## config.mk

```make
export PLATFORM = asap7
export DESIGN_NAME = unsigned_down_async_reset_timer
export DESIGN_NICKNAME = d
export VERILOG_FILES = /design/src/rtl/unsigned_down_async_reset_timer.sv
export SDC_FILE = /design/constraint.sdc
export NUM_CORES = 1
export LEC_CHECK = 0
export ABC_AREA = 1
export BUFFER_PORTS_ARGS = -buffer_cell BUFx4_ASAP7_75t_R
export CAP_MARGIN = 5
export CORE_AREA = 1 1 5.1 5.3
export CORNER = WC
export CTS_BUF_LIST = BUFx16f_ASAP7_75t_R
export DETAILED_ROUTE_END_ITERATION = 7
export DIE_AREA = 0 0 6.1 6.3
export PLACE_DENSITY = 0.73
export SLEW_MARGIN = 0
export SYNTH_ARGS = -nofsm -noshare
export SYNTH_HDL_FRONTEND = slang
export SYNTH_SLANG_ARGS = --single-unit
```

## constraint.sdc

```tcl
# times in ps, capacitances in fF
create_clock -name C -period 380 [get_ports C]
set_input_delay 19 -clock C [delete_from_list [all_inputs] [get_ports C]]
set_output_delay 19 -clock C [all_outputs]
set_load 5 [all_outputs]
```

## src/rtl/unsigned_down_async_reset_timer.sv

```systemverilog
// Loadable unsigned down-counter/timer with one-shot or auto-reload behaviour.
// A terminal event fires on the enabled edge that finds Q already at zero.
module unsigned_down_async_reset_timer #(
    parameter int WIDTH       = 4,
    parameter bit AUTO_RELOAD = 1'b0
) (
    input  logic             C,
    input  logic             CLR,
    input  logic             CE,
    input  logic             L,
    input  logic [WIDTH-1:0] D,
    output logic [WIDTH-1:0] Q,
    output logic             TC,
    output logic             BUSY,
    output logic             DONE,
    output logic             EXP,
    output logic [1:0]       ST
);

    typedef enum logic [1:0] {
        IDLE    = 2'd0,
        RUN     = 2'd1,
        EXPIRED = 2'd2
    } state_t;

    localparam logic [WIDTH-1:0] ONE = {{(WIDTH-1){1'b0}}, 1'b1};

    state_t           state;
    logic [WIDTH-1:0] r;

    always_ff @(posedge C or posedge CLR) begin
        if (CLR) begin
            state <= IDLE;
            Q     <= '0;
            r     <= '0;
            DONE  <= 1'b0;
        end else begin
            DONE <= 1'b0;
            if (L) begin
                // Load wins over any terminal condition on the same edge.
                Q     <= D;
                r     <= D;
                state <= RUN;
            end else if (state == RUN && CE) begin
                if (Q != '0) begin
                    Q <= Q - ONE;
                end else begin
                    DONE <= 1'b1;
                    if (AUTO_RELOAD) begin
                        Q <= r;
                    end else begin
                        state <= EXPIRED;
                    end
                end
            end
        end
    end

    assign TC   = (Q == '0);
    assign BUSY = (state == RUN);
    assign EXP  = (state == EXPIRED);
    assign ST   = state;

endmodule
```

---- Word level (Yosys, flattened, before mapping) ----
Cells that the tools add are included.
storage, ports and cells
  word-level logic and storage cells ...... 23
  output and inout port bits .............. 10
  register bits ........................... 7
  bits of input ports ..................... 8
cells by class
  mux-type cells .......................... 9
  reduce and logical (&&, ||, !) cells .... 7
  equality and inequality tests ........... 3
  add/subtract/negate cells ............... 1
operators by type and width
  cell                 count
  $mux 4               3
  $mux 2               3
  $logic_not 4->1      1
  $reduce_and 2->1     2
  $reduce_bool 2->1    2
  $reduce_bool 4->1    1
  $sub 4x1->4 const B  1
  $mux 1               3
  $eq 2x1->1 const B   1
  $eq 2x2->1 const B   1
  $ne 2x2->1 const B   1
  $logic_and 1x1->1    1

---- Longest topological paths before layout ----
Gate-level depths: netlist (run 1).
  word-level depth ........................ 4
  mapped depth ............................ 7
  depth with buffers taken out ............ 6

---- Worst setup path before layout (run 1) ----
Ideal clock, no wire load.
  path kind ............................... reg-to-reg
  start point ............................. reg state[1], in the netlist ST[1]
  end point ............................... reg state[0], in the netlist ST[0]
  clock period less this slack ............ 313.7 ps
  setup time .............................. 38.9 ps
  path slack .............................. 66.3 ps
  data arrival time ....................... 274.8 ps
  data required time ...................... 341.1 ps
  cell stages (with the launch flop) ...... 6
  path buffers ............................ 0
  cell sequence ........................... DFFASRHQNx1 -> INVx3 -> NOR3x1 -> NAND2x2 -> NOR2x2 -> AOI21x1
on the way
  longest elaborated chain between the ends .. 4
ends and longest elaborated chain
  element                             line  RTL
  from (decl)                         28    state_t state;
  from (signal assigned)              33    state <= IDLE;
  from (signal assigned)              43    state <= RUN;
  from (signal assigned)              52    state <= EXPIRED;
  $eq 2x1->1                          44    end else if (state == RUN && CE) begin
  $logic_and 1x1->1                   44
  $reduce_bool 2->1 (no source line)  --
  $reduce_and 2->1 (no source line)   --
Every way passes these cells.
A chain may end at the register's enable or synchronous reset.

---- Final worst setup path (run 1) ----
  start point ............................. reg Q[1]
  end point ............................... out TC
on the way
  longest elaborated chain between the ends .. 1
ends and longest elaborated chain
  element                 line  RTL
  from (decl)             12    output logic [WIDTH-1:0] Q,
  from (signal assigned)  46    Q <= Q - ONE;
  from (signal assigned)  50    Q <= r;
  $logic_not 4->1         59    assign TC = (Q == '0);
  to (decl)               13    output logic TC,
Every way passes these cells.

==> results of run 1 <==
==> final cells by class <==
| class | instances | share of cell area |
|---|---|---|
| clock buffer | 3 | 0.08538 |
| timing repair buffer | 18 | 0.1604 |
| tie | 7 | 0.02717 |
| clock inverter | 1 | 0.003881 |
| tap | 30 | 0.07762 |
| multi-input combinational | 35 | 0.3506 |
| sequential | 7 | 0.2354 |
| inverter | 13 | 0.05951 |
==> flip-flops by register name, indices dropped and copies added (netlist names) <==
signal / count
DONE: 1
Q: 4
ST: 2
==> synth_stat cells (all sizes together) <==
library cell | n | area share
NAND2 | 12 | 0.16
AND2 | 3 | 0.035
DFFASRHQN | 7 | 0.35
INV | 13 | 0.088
TIEHI | 1 | 0.0058
NOR2 | 5 | 0.081
OAI21 | 1 | 0.015
OAI22 | 1 | 0.019
AOI21 | 7 | 0.11
AO21 | 1 | 0.012
OA21 | 2 | 0.027
BUF | 2 | 0.035
NAND3 | 2 | 0.042
NOR3 | 1 | 0.021
==> metrics by stage <==
stage | instances | power [mW] | utilization | cell area (µm²)
after global placement | 110 | 0.04880 | 0.6258 | 10.26
after global routing | 114 | 0.1041 | 0.6871 | 11.27
after detailed placement | 110 | 0.04892 | 0.6258 | 10.26
final | 114 | 0.1010 | 0.6871 | 11.27
after CTS | 114 | 0.1016 | 0.6871 | 11.27
after floorplan | 64 | 0.04207 | - | 7.844
==> cell families (layout without fill, tap and decap cells) <==
kind of cell | after synthesis | count (layout) | share of synthesized area
buffers and inverters | 15 | 35 | 0.1231
AO/OA/AOI/OAI | 12 | 12 | 0.1808
AND/OR/NAND/NOR | 23 | 23 | 0.3404
other | 1 | 7 | 0.005769
flip-flops | 7 | 7 | 0.3500
==> power by group through the flow <==
stage          Clock, mW  Combinational, mW  Sequential [mW]
6_report          0.0524             0.0293           0.0193
5_1_grt           0.0537             0.0309           0.0195
4_1_cts           0.0527             0.0296           0.0193
3_5_place_dp           0             0.0295           0.0195
3_3_place_gp           0             0.0294           0.0194
2_1_floorplan          0             0.0231           0.0189
==> layer usage <==
metal / up-vias / global-route usage / part of all wire
M1: 218 / - / -
M3: 27 / 0.09194 / 0.50
M4: 14 / 0.01835 / 0.093
M6: 0 / 0 / 0
M2: 289 / 0.09731 / 0.32
M5: 0 / 0.03591 / 0.070
M7: - / 0 / 0
==> final timing paths <==
path	endpoint	cells after the start	startpoint	slack (ps)
max	TC	3	Q[1]	50
min	ST[1]	2	L	7
max reg2reg	Q[2]	6	Q[2]	62
min reg2reg	ST[0]	1	ST[0]	108
max in group asynchronous	ST[0]	2	CLR	353
min in group asynchronous	Q[2]	2	CLR	7
==> worst max-delay path, stage by stage, from the launching register on <==
cell and delay [ps]:
DFFASRHQNx1 126, NAND2x2 51, NOR2x2 33, BUFx4 53
==> cell usage in the layout, fill, tap and decap left out <==
master,count
AND2x2,3
NOR2x2,3
NAND2x1,9
BUFx16f,3
INVx1,9
OAI21x1,1
NAND3x1,2
AOI21x1,7
BUFx2,1
BUFx4,17
DFFASRHQNx1,7
NOR3x1,1
OA21x2,2
NOR2x1,2
INVx2,3
TIEHIx1,7
AO21x1,1
OAI22x1,1
INVx3,2
NAND2x2,3
==> reports/metrics.csv, run 1 <==
metric,value,unit
run_status,"complete, no violations",
timing.fmax,3028,MHz
final-seq-area,2.654,µm²
initialDrtViolationCount,0,
drc,0,
die_area,38.43,µm²
place_congestion,0.4788,
slew_headroom,0.6804,
grt_pass1_wl,238,µm
fin_skew,1.157,ps
cts_resized,0,
setup_ws,49.80,ps
fillCellCount,98,
ys_seq_area_frac,0.3500,
syn_avg_cell_area,0.1307,µm²
grtUsageTotal,0.04934,
p_leak,125.0,nW
syn_inst,58,
viasPerCell,4.807,
p_seq_frac,0.191,
drv_cap,0,
ys_types,19,
multi_input_area,3.951,µm²
m3_length,65,µm
synthesis.area,7.582,µm²
ys_warn_count,1,
postCtsSetupRepairBufs,0,
p_sw,30.29,µW
cts.sinks,7,
grt_setup_unrepaired,false,
min_path_type,primary input to register,
syn_to_final_growth,48.65,%
postRouteAntennaNets,0,
via_count,548,
setup_viol,0,
coreArea,16.40,µm²
dp_hpwl,109.7,µm
portBuffers,17,
nNetsFinal,93,
path_max_fanout,4,
die-width,6.100,µm
start_kind,register,
clock_path_buffers,2,
ys_ff_latch,7,
dp_slack,63.93,ps
grt-ovfl-total,0,
grt_start_max_net_pins,10,
crit_required,361,ps
p_int,70.63,µW
pwr-share-clk,0.518,
hold_viol_final,0,
diodes,0,
holdBufCountCts,0,
cp-end-kind,output port,
die_h,6.300,µm
cts_tree,built,
finalCritPeriodShare,0.8689,
p_sw_frac,0.2998,
path_clk_slew,10,ps
timing_max_transition_violations_final,0,
initial_core_util,0.4623,
setup_tns,0,ps
wl_m2,41,µm
final_layout_size_suffix_gt1_frac,0.4405,
ir_drop,3.226,mV
period_needed,330.2,ps
h-tree-depth,1,
clkLatencyLatePin,47,ps
io-pin-count,18,
cellPowerDensity,8966,mW/mm²
first_global_vias,599,
fin_hold_ws,7.228,ps
wl_per_cell,1.132,µm
drt-pass1-iter-count,1,
route.m4.wl,12,µm
power_frac_comb,0.290,
wirelength,129,µm
clockRootBuffer,BUFx16f,
fp-row-count,15,
tightestPinTransition,102.3,ps
cp_data_arrival_time,311,ps
critical_path_class,register to output port,
cts_made_buffers,3,
(Power assumes the default switching activity.)
==> inputs of run 2 (changes only) <==
--- a/config.mk
+++ b/config.mk
@@ -8,12 +8,12 @@
 export ABC_AREA = 1
 export BUFFER_PORTS_ARGS = -buffer_cell BUFx4_ASAP7_75t_R
 export CAP_MARGIN = 5
-export CORE_AREA = 1 1 5.1 5.3
+export CORE_MARGIN = 1
+export CORE_UTILIZATION = 41
 export CORNER = WC
 export CTS_BUF_LIST = BUFx16f_ASAP7_75t_R
 export DETAILED_ROUTE_END_ITERATION = 7
-export DIE_AREA = 0 0 6.1 6.3
-export PLACE_DENSITY = 0.73
+export PLACE_DENSITY = 0.67
 export SLEW_MARGIN = 0
 export SYNTH_ARGS = -nofsm -noshare
 export SYNTH_HDL_FRONTEND = slang
==> constraint.sdc (replaced) <==
# times in ps, capacitances in fF
create_clock -name C -period 380 [get_ports C]
set_input_delay 57 -clock C [delete_from_list [all_inputs] [get_ports C]]
set_output_delay 57 -clock C [all_outputs]
set_load 5 [all_outputs]
==> reports/metrics.csv, run 2 (synthesis gave the netlist of run 1 again) <==
metric,value,unit,change
run_status,"complete, no violations",,
setup_tns,0,ps,unchanged
path_max_fanout,4,,unchanged
r2r_setup_slack,54,ps,-8 ps
timing.fmax,2758,MHz,-8.9%
postRouteAntennaNets,0,,unchanged
crit_path_max_incr_delay,124,ps,-2 ps
grt-ovfl-total,0,,unchanged
path_depth,3,,unchanged
wl_per_cell,1.123,µm,-0.78%
postCtsSetupRepairBufs,0,,unchanged
setup_viol,0,,unchanged
grt_pass1_wl,228,µm,-4.2%
wl_m2,45,µm,+9.8%
top_register,Q,,
final_common_cell,BUFx4,,
first_global_vias,537,,-10%
m4_usage,0.02062,,+0.002270
wirelength,128,µm,-0.78%
cellPowerDensity,9007,mW/mm²,+0.46%
tightestPinTransition,99.71,ps,-2.566 ps
cts_resized,0,,unchanged
start_kind,register,,
initialDrtViolationCount,1,,+1
worstSetupStartpoint,Q[1],,
final_cell_mix,"17 x BUFx4, 9 x NAND2x1, 9 x INVx1",,
critical_path_class,register to output port,,
final_layout_size_suffix_gt1_frac,0.4405,,unchanged
io-pin-count,18,,unchanged
die-width,6.300,µm,+3.3%
m2_usage,0.09337,,-0.003938
cp_data_arrival_time,306,ps,-6 ps
min_path_type,primary input to asynchronous set/reset pin,,
fin_skew,1.217,ps,+0.05948 ps
hold_viol_final,0,,unchanged
r2r_cells,6,,unchanged
m3_length,60,µm,-7.7%
grt_util_m3,0.07584,,-0.01610
largest_reg_flops,4,,unchanged
grt_setup_unrepaired,false,,
cp_slowest_cell,DFFASRHQNx1,,
cpLargestDelayFamily,flip-flops,,
diodes,0,,unchanged
syn_to_final_growth,48.65,%,unchanged
dp_hpwl,109,µm,-0.64%
initial_core_util,0.4388,,-0.02341
clock_path_buffers,2,,unchanged
cts.sinks,7,,unchanged
route.m4.wl,12,µm,unchanged
crit_chain,NAND2x2 -> NOR2x2 -> BUFx4,,
holdBufCountCts,0,,unchanged
drc,0,,unchanged
nNetsFinal,93,,unchanged
grtUsageTotal,0.04458,,-0.004768
crit_required,323,ps,-38 ps
timing_max_transition_violations_final,0,,unchanged
total_power,101.5,µW,+0.46%
slew_headroom,0.6884,,+0.008018
drv_cap,0,,unchanged
busiest_layer,M2,,
via_count,569,,+3.8%
crit_buf_inv,1,,unchanged
clockRootBuffer,BUFx16f,,
ir_drop,3.136,mV,-2.8%
die_area,39.69,µm²,+3.3%
period_needed,362.6,ps,+32.42 ps
grt_start_max_net_pins,10,,unchanged
clkLatencyLatePin,47,ps,about the same
cts_made_buffers,3,,unchanged
portBuffers,17,,unchanged
die_h,6.300,µm,unchanged
cts_tree,built,,
finalCritPeriodShare,0.9543,,+0.08532
path_clk_slew,10,ps,about the same
h-tree-depth,1,,unchanged
viasPerCell,4.991,,+3.8%
fp-row-count,15,,unchanged
coreArea,17.28,µm²,+5.3%
p_leak,125.0,nW,unchanged
drt-pass1-iter-count,2,,+1
cp-end-kind,output port,,
place_congestion,0.4718,,-1.5%
timing.rr.start,Q[2],,
==> run 2: cell counts in the layout (fill, tap and decap cells not counted) <==
No cell type changed its count.
==> run 2: path summary, 6_finish.rpt <==
path                               to
max in group asynchronous        DONE
worst max register to register   Q[2]
worst min-delay path             Q[2]
worst min register to register  ST[0]
min in group C                  ST[1]
worst max-delay path               TC
==> run 2: cell type report <==
class / count / area [µm²]
clock buffers: 3 / 0.9623
clock inverters: 1 / 0.04374
fillers: 116 / 6.007
inverters: 13 / 0.6707
multi-input cells: 35 / 3.951
flip-flops and latches: 7 / 2.654
well taps: 30 / 0.8748
tie cells: 7 / 0.3062
repair buffers: 18 / 1.808
==> run 2: stage by stage <==
| step | util | instance area, µm² | setup slack (ps) | cells | hold slack [ps] |
|---|---|---|---|---|---|
| floorplan | - | 7.844 | 66.27 | 64 | 51.51 |
| detailed placement | 0.5941 | 10.26 | 55.65 | 110 | 95.63 |
| global placement | 0.5941 | 10.26 | 54.17 | 110 | 96.25 |
| finish | 0.6523 | 11.27 | 17.38 | 114 | 45.55 |
| CTS | 0.6523 | 11.27 | 16.64 | 114 | 45.15 |
| global route | 0.6523 | 11.27 | 9.557 | 114 | 46.60 |
==> run 2: power breakdown <==
part           total [mW]  internal [mW]  switching, mW
Combinational      0.0293         0.0117         0.0175
Clock              0.0529         0.0428         0.0100
Sequential         0.0194         0.0161        0.00326
Total               0.102         0.0706         0.0307
==> run 2: per-layer routing <==
layer | part of all wire | vias up
M7 | 0 | -
M6 | 0 | 0
M5 | 0.078 | 2
M4 | 0.094 | 14
M3 | 0.47 | 32
M2 | 0.35 | 303
M1 | - | 218
==> inputs of run 3 (changes only) <==
--- a/config.mk
+++ b/config.mk
@@ -14,7 +14,7 @@
 export CTS_BUF_LIST = BUFx16f_ASAP7_75t_R
 export DETAILED_ROUTE_END_ITERATION = 7
 export PLACE_DENSITY = 0.67
-export SLEW_MARGIN = 0
+export SLEW_MARGIN = 10
 export SYNTH_ARGS = -nofsm -noshare
 export SYNTH_HDL_FRONTEND = slang
 export SYNTH_SLANG_ARGS = --single-unit
==> constraint.sdc (replaced) <==
# times in ps, capacitances in fF
create_clock -name C -period 380 [get_ports C]
set_input_delay 57 -clock C [delete_from_list [all_inputs] [get_ports C]]
set_output_delay 57 -clock C [all_outputs]
set_load 10 [all_outputs]
==> reports/metrics.csv, run 3 (synthesis gave the netlist of run 1 again) <==
metric,value,unit,change
clkLatencyLatePin,48,ps,about the same
grt_pass1_wl,220,µm,-3.5%
die-width,6.300,µm,unchanged
initial_core_util,0.4388,,unchanged
grt_util_m3,0.07428,,-0.001564
wirelength,121,µm,-5.5%
final-seq-area,2.654,µm²,unchanged
crit_required,323,ps,about the same
path_clk_slew,10,ps,about the same
cp_data_arrival_time,299,ps,-7 ps
p_leak,125.9,nW,+0.73%
timing_max_transition_violations_final,0,,unchanged
portBuffers,17,,unchanged
final_common_cell,BUFx4,,
grt_setup_unrepaired,false,,
wl_per_cell,1.052,µm,-6.3%
p_sw_frac,0.3347,,+0.03180
drt-pass1-iter-count,2,,unchanged
die_h,6.300,µm,unchanged
start_kind,register,,
first_global_vias,556,,+3.5%
final_cell_mix,"17 x BUFx4, 9 x NAND2x1, 9 x INVx1",,
m2_usage,0.08481,,-0.008562
path_max_fanout,4,,unchanged
viasPerCell,4.687,,-6.1%
cp-end-kind,output port,,
busiest_layer,M2,,
clock_path_buffers,2,,unchanged
crit_buf_inv,1,,unchanged
cts_tree,built,,
cts.sinks,7,,unchanged
drv_cap,0,,unchanged
place_congestion,0.4660,,-1.2%
grtUsageTotal,0.04456,,about the same
diodes,0,,unchanged
finalCritPeriodShare,0.9362,,-0.01801
grt-ovfl-total,0,,unchanged
fp-row-count,15,,unchanged
largest_reg_flops,4,,unchanged
p_sw,35.80,µW,+16%
crit_path_max_incr_delay,112,ps,-11 ps
clockRootBuffer,BUFx16f,,
slew_headroom,0.6908,,+0.002357
cpLargestDelayFamily,flip-flops,,
holdBufCountCts,0,,unchanged
setup_viol,0,,unchanged
via_count,539,,-5.3%
m4_usage,0.02062,,unchanged
ir_drop,3.349,mV,+6.8%
postRouteAntennaNets,0,,unchanged
period_needed,355.8,ps,-6.845 ps
cts_resized,0,,unchanged
fin_hold_ws,45.17,ps,-0.3836 ps
multi_input_area,3.951,µm²,unchanged
setup_tns,0,ps,unchanged
coreArea,17.28,µm²,unchanged
pwr-share-clk,0.492,,-0.029
io-pin-count,18,,unchanged
nNetsFinal,94,,+1.1%
p_int,71.02,µW,+0.54%
timing.fmax,2811,MHz,+1.9%
grt_start_max_net_pins,10,,unchanged
run_status,"complete, no violations",,
p_seq_frac,0.175,,-0.016
tightestPinTransition,98.95,ps,-0.7543 ps
die_area,39.69,µm²,unchanged
final_layout_size_suffix_gt1_frac,0.4471,,+0.006583
cellPowerDensity,9428,mW/mm²,+4.7%
hold_viol_final,0,,unchanged
postCtsSetupRepairBufs,0,,unchanged
h-tree-depth,1,,unchanged
cp_slowest_cell,DFFASRHQNx1,,
initialDrtViolationCount,1,,unchanged
min_path_type,primary input to register,,
cts_made_buffers,3,,unchanged
drc,0,,unchanged
crit_chain,NAND2x1 -> NOR2x2 -> BUFx4,,
power_frac_comb,0.333,,+0.045
r2r_setup_slack,66,ps,+13 ps
critical_path_class,register to output port,,
fin_skew,1.236,ps,+0.01898 ps
syn_to_final_growth,49.61,%,
dp_hpwl,109.3,µm,+0.28%
fillCellCount,86,,-26%
top_register,Q,,
run 3: cell count changes in the layout (fill, tap and decap cells not counted):
cell and change:
BUFx2 +1
run 3: stage by stage:
step                area (µm²)  setup WS (ps)  instances    util  power (mW)
CTS                      11.34          22.04        115  0.6565      0.1077
global placement         10.34          69.78        111  0.5983     0.05479
finish                   11.34          24.23        115  0.6565      0.1069
global route             11.34          15.94        115  0.6565      0.1104
detailed placement       10.34          64.88        111  0.5983     0.05480
floorplan                7.844          44.33         64       -     0.04750
run 3: area by class of cell:
type,count,area share
clock buffers,3,0.08483
clock inverters,1,0.003856
inverters,13,0.05913
multi-input cells,35,0.3483
flip-flops and latches,7,0.2339
well taps,30,0.07712
tie cells,7,0.02699
repair buffers,19,0.1658
run 3: power groups by stage:
stage / Combinational, mW / Clock, mW / Sequential [mW]
floorplan: 0.0286 / 0 / 0.0189
global placement: 0.0359 / 0 / 0.0189
detailed placement: 0.0359 / 0 / 0.0189
CTS: 0.0359 / 0.0530 / 0.0188
global route: 0.0370 / 0.0544 / 0.0190
finish: 0.0356 / 0.0526 / 0.0187
run 3: worst paths after layout:
path / start / to / cells after the start
max reg2reg: Q[2] / Q[1] / 6
min: L / ST[1] / 2
max: Q[2] / TC / 3
min reg2reg: ST[0] / ST[0] / 1
min in group asynchronous: CLR / Q[1] / 2
max in group asynchronous: CLR / ST[0] / 2
run 3: routing by layer:
metal / vias to the layer above / routed length (µm)
M7: - / 0
M6: 0 / 0
M5: 0 / 12
M4: 13 / 12
M3: 31 / 55
M2: 275 / 41
M1: 220 / -
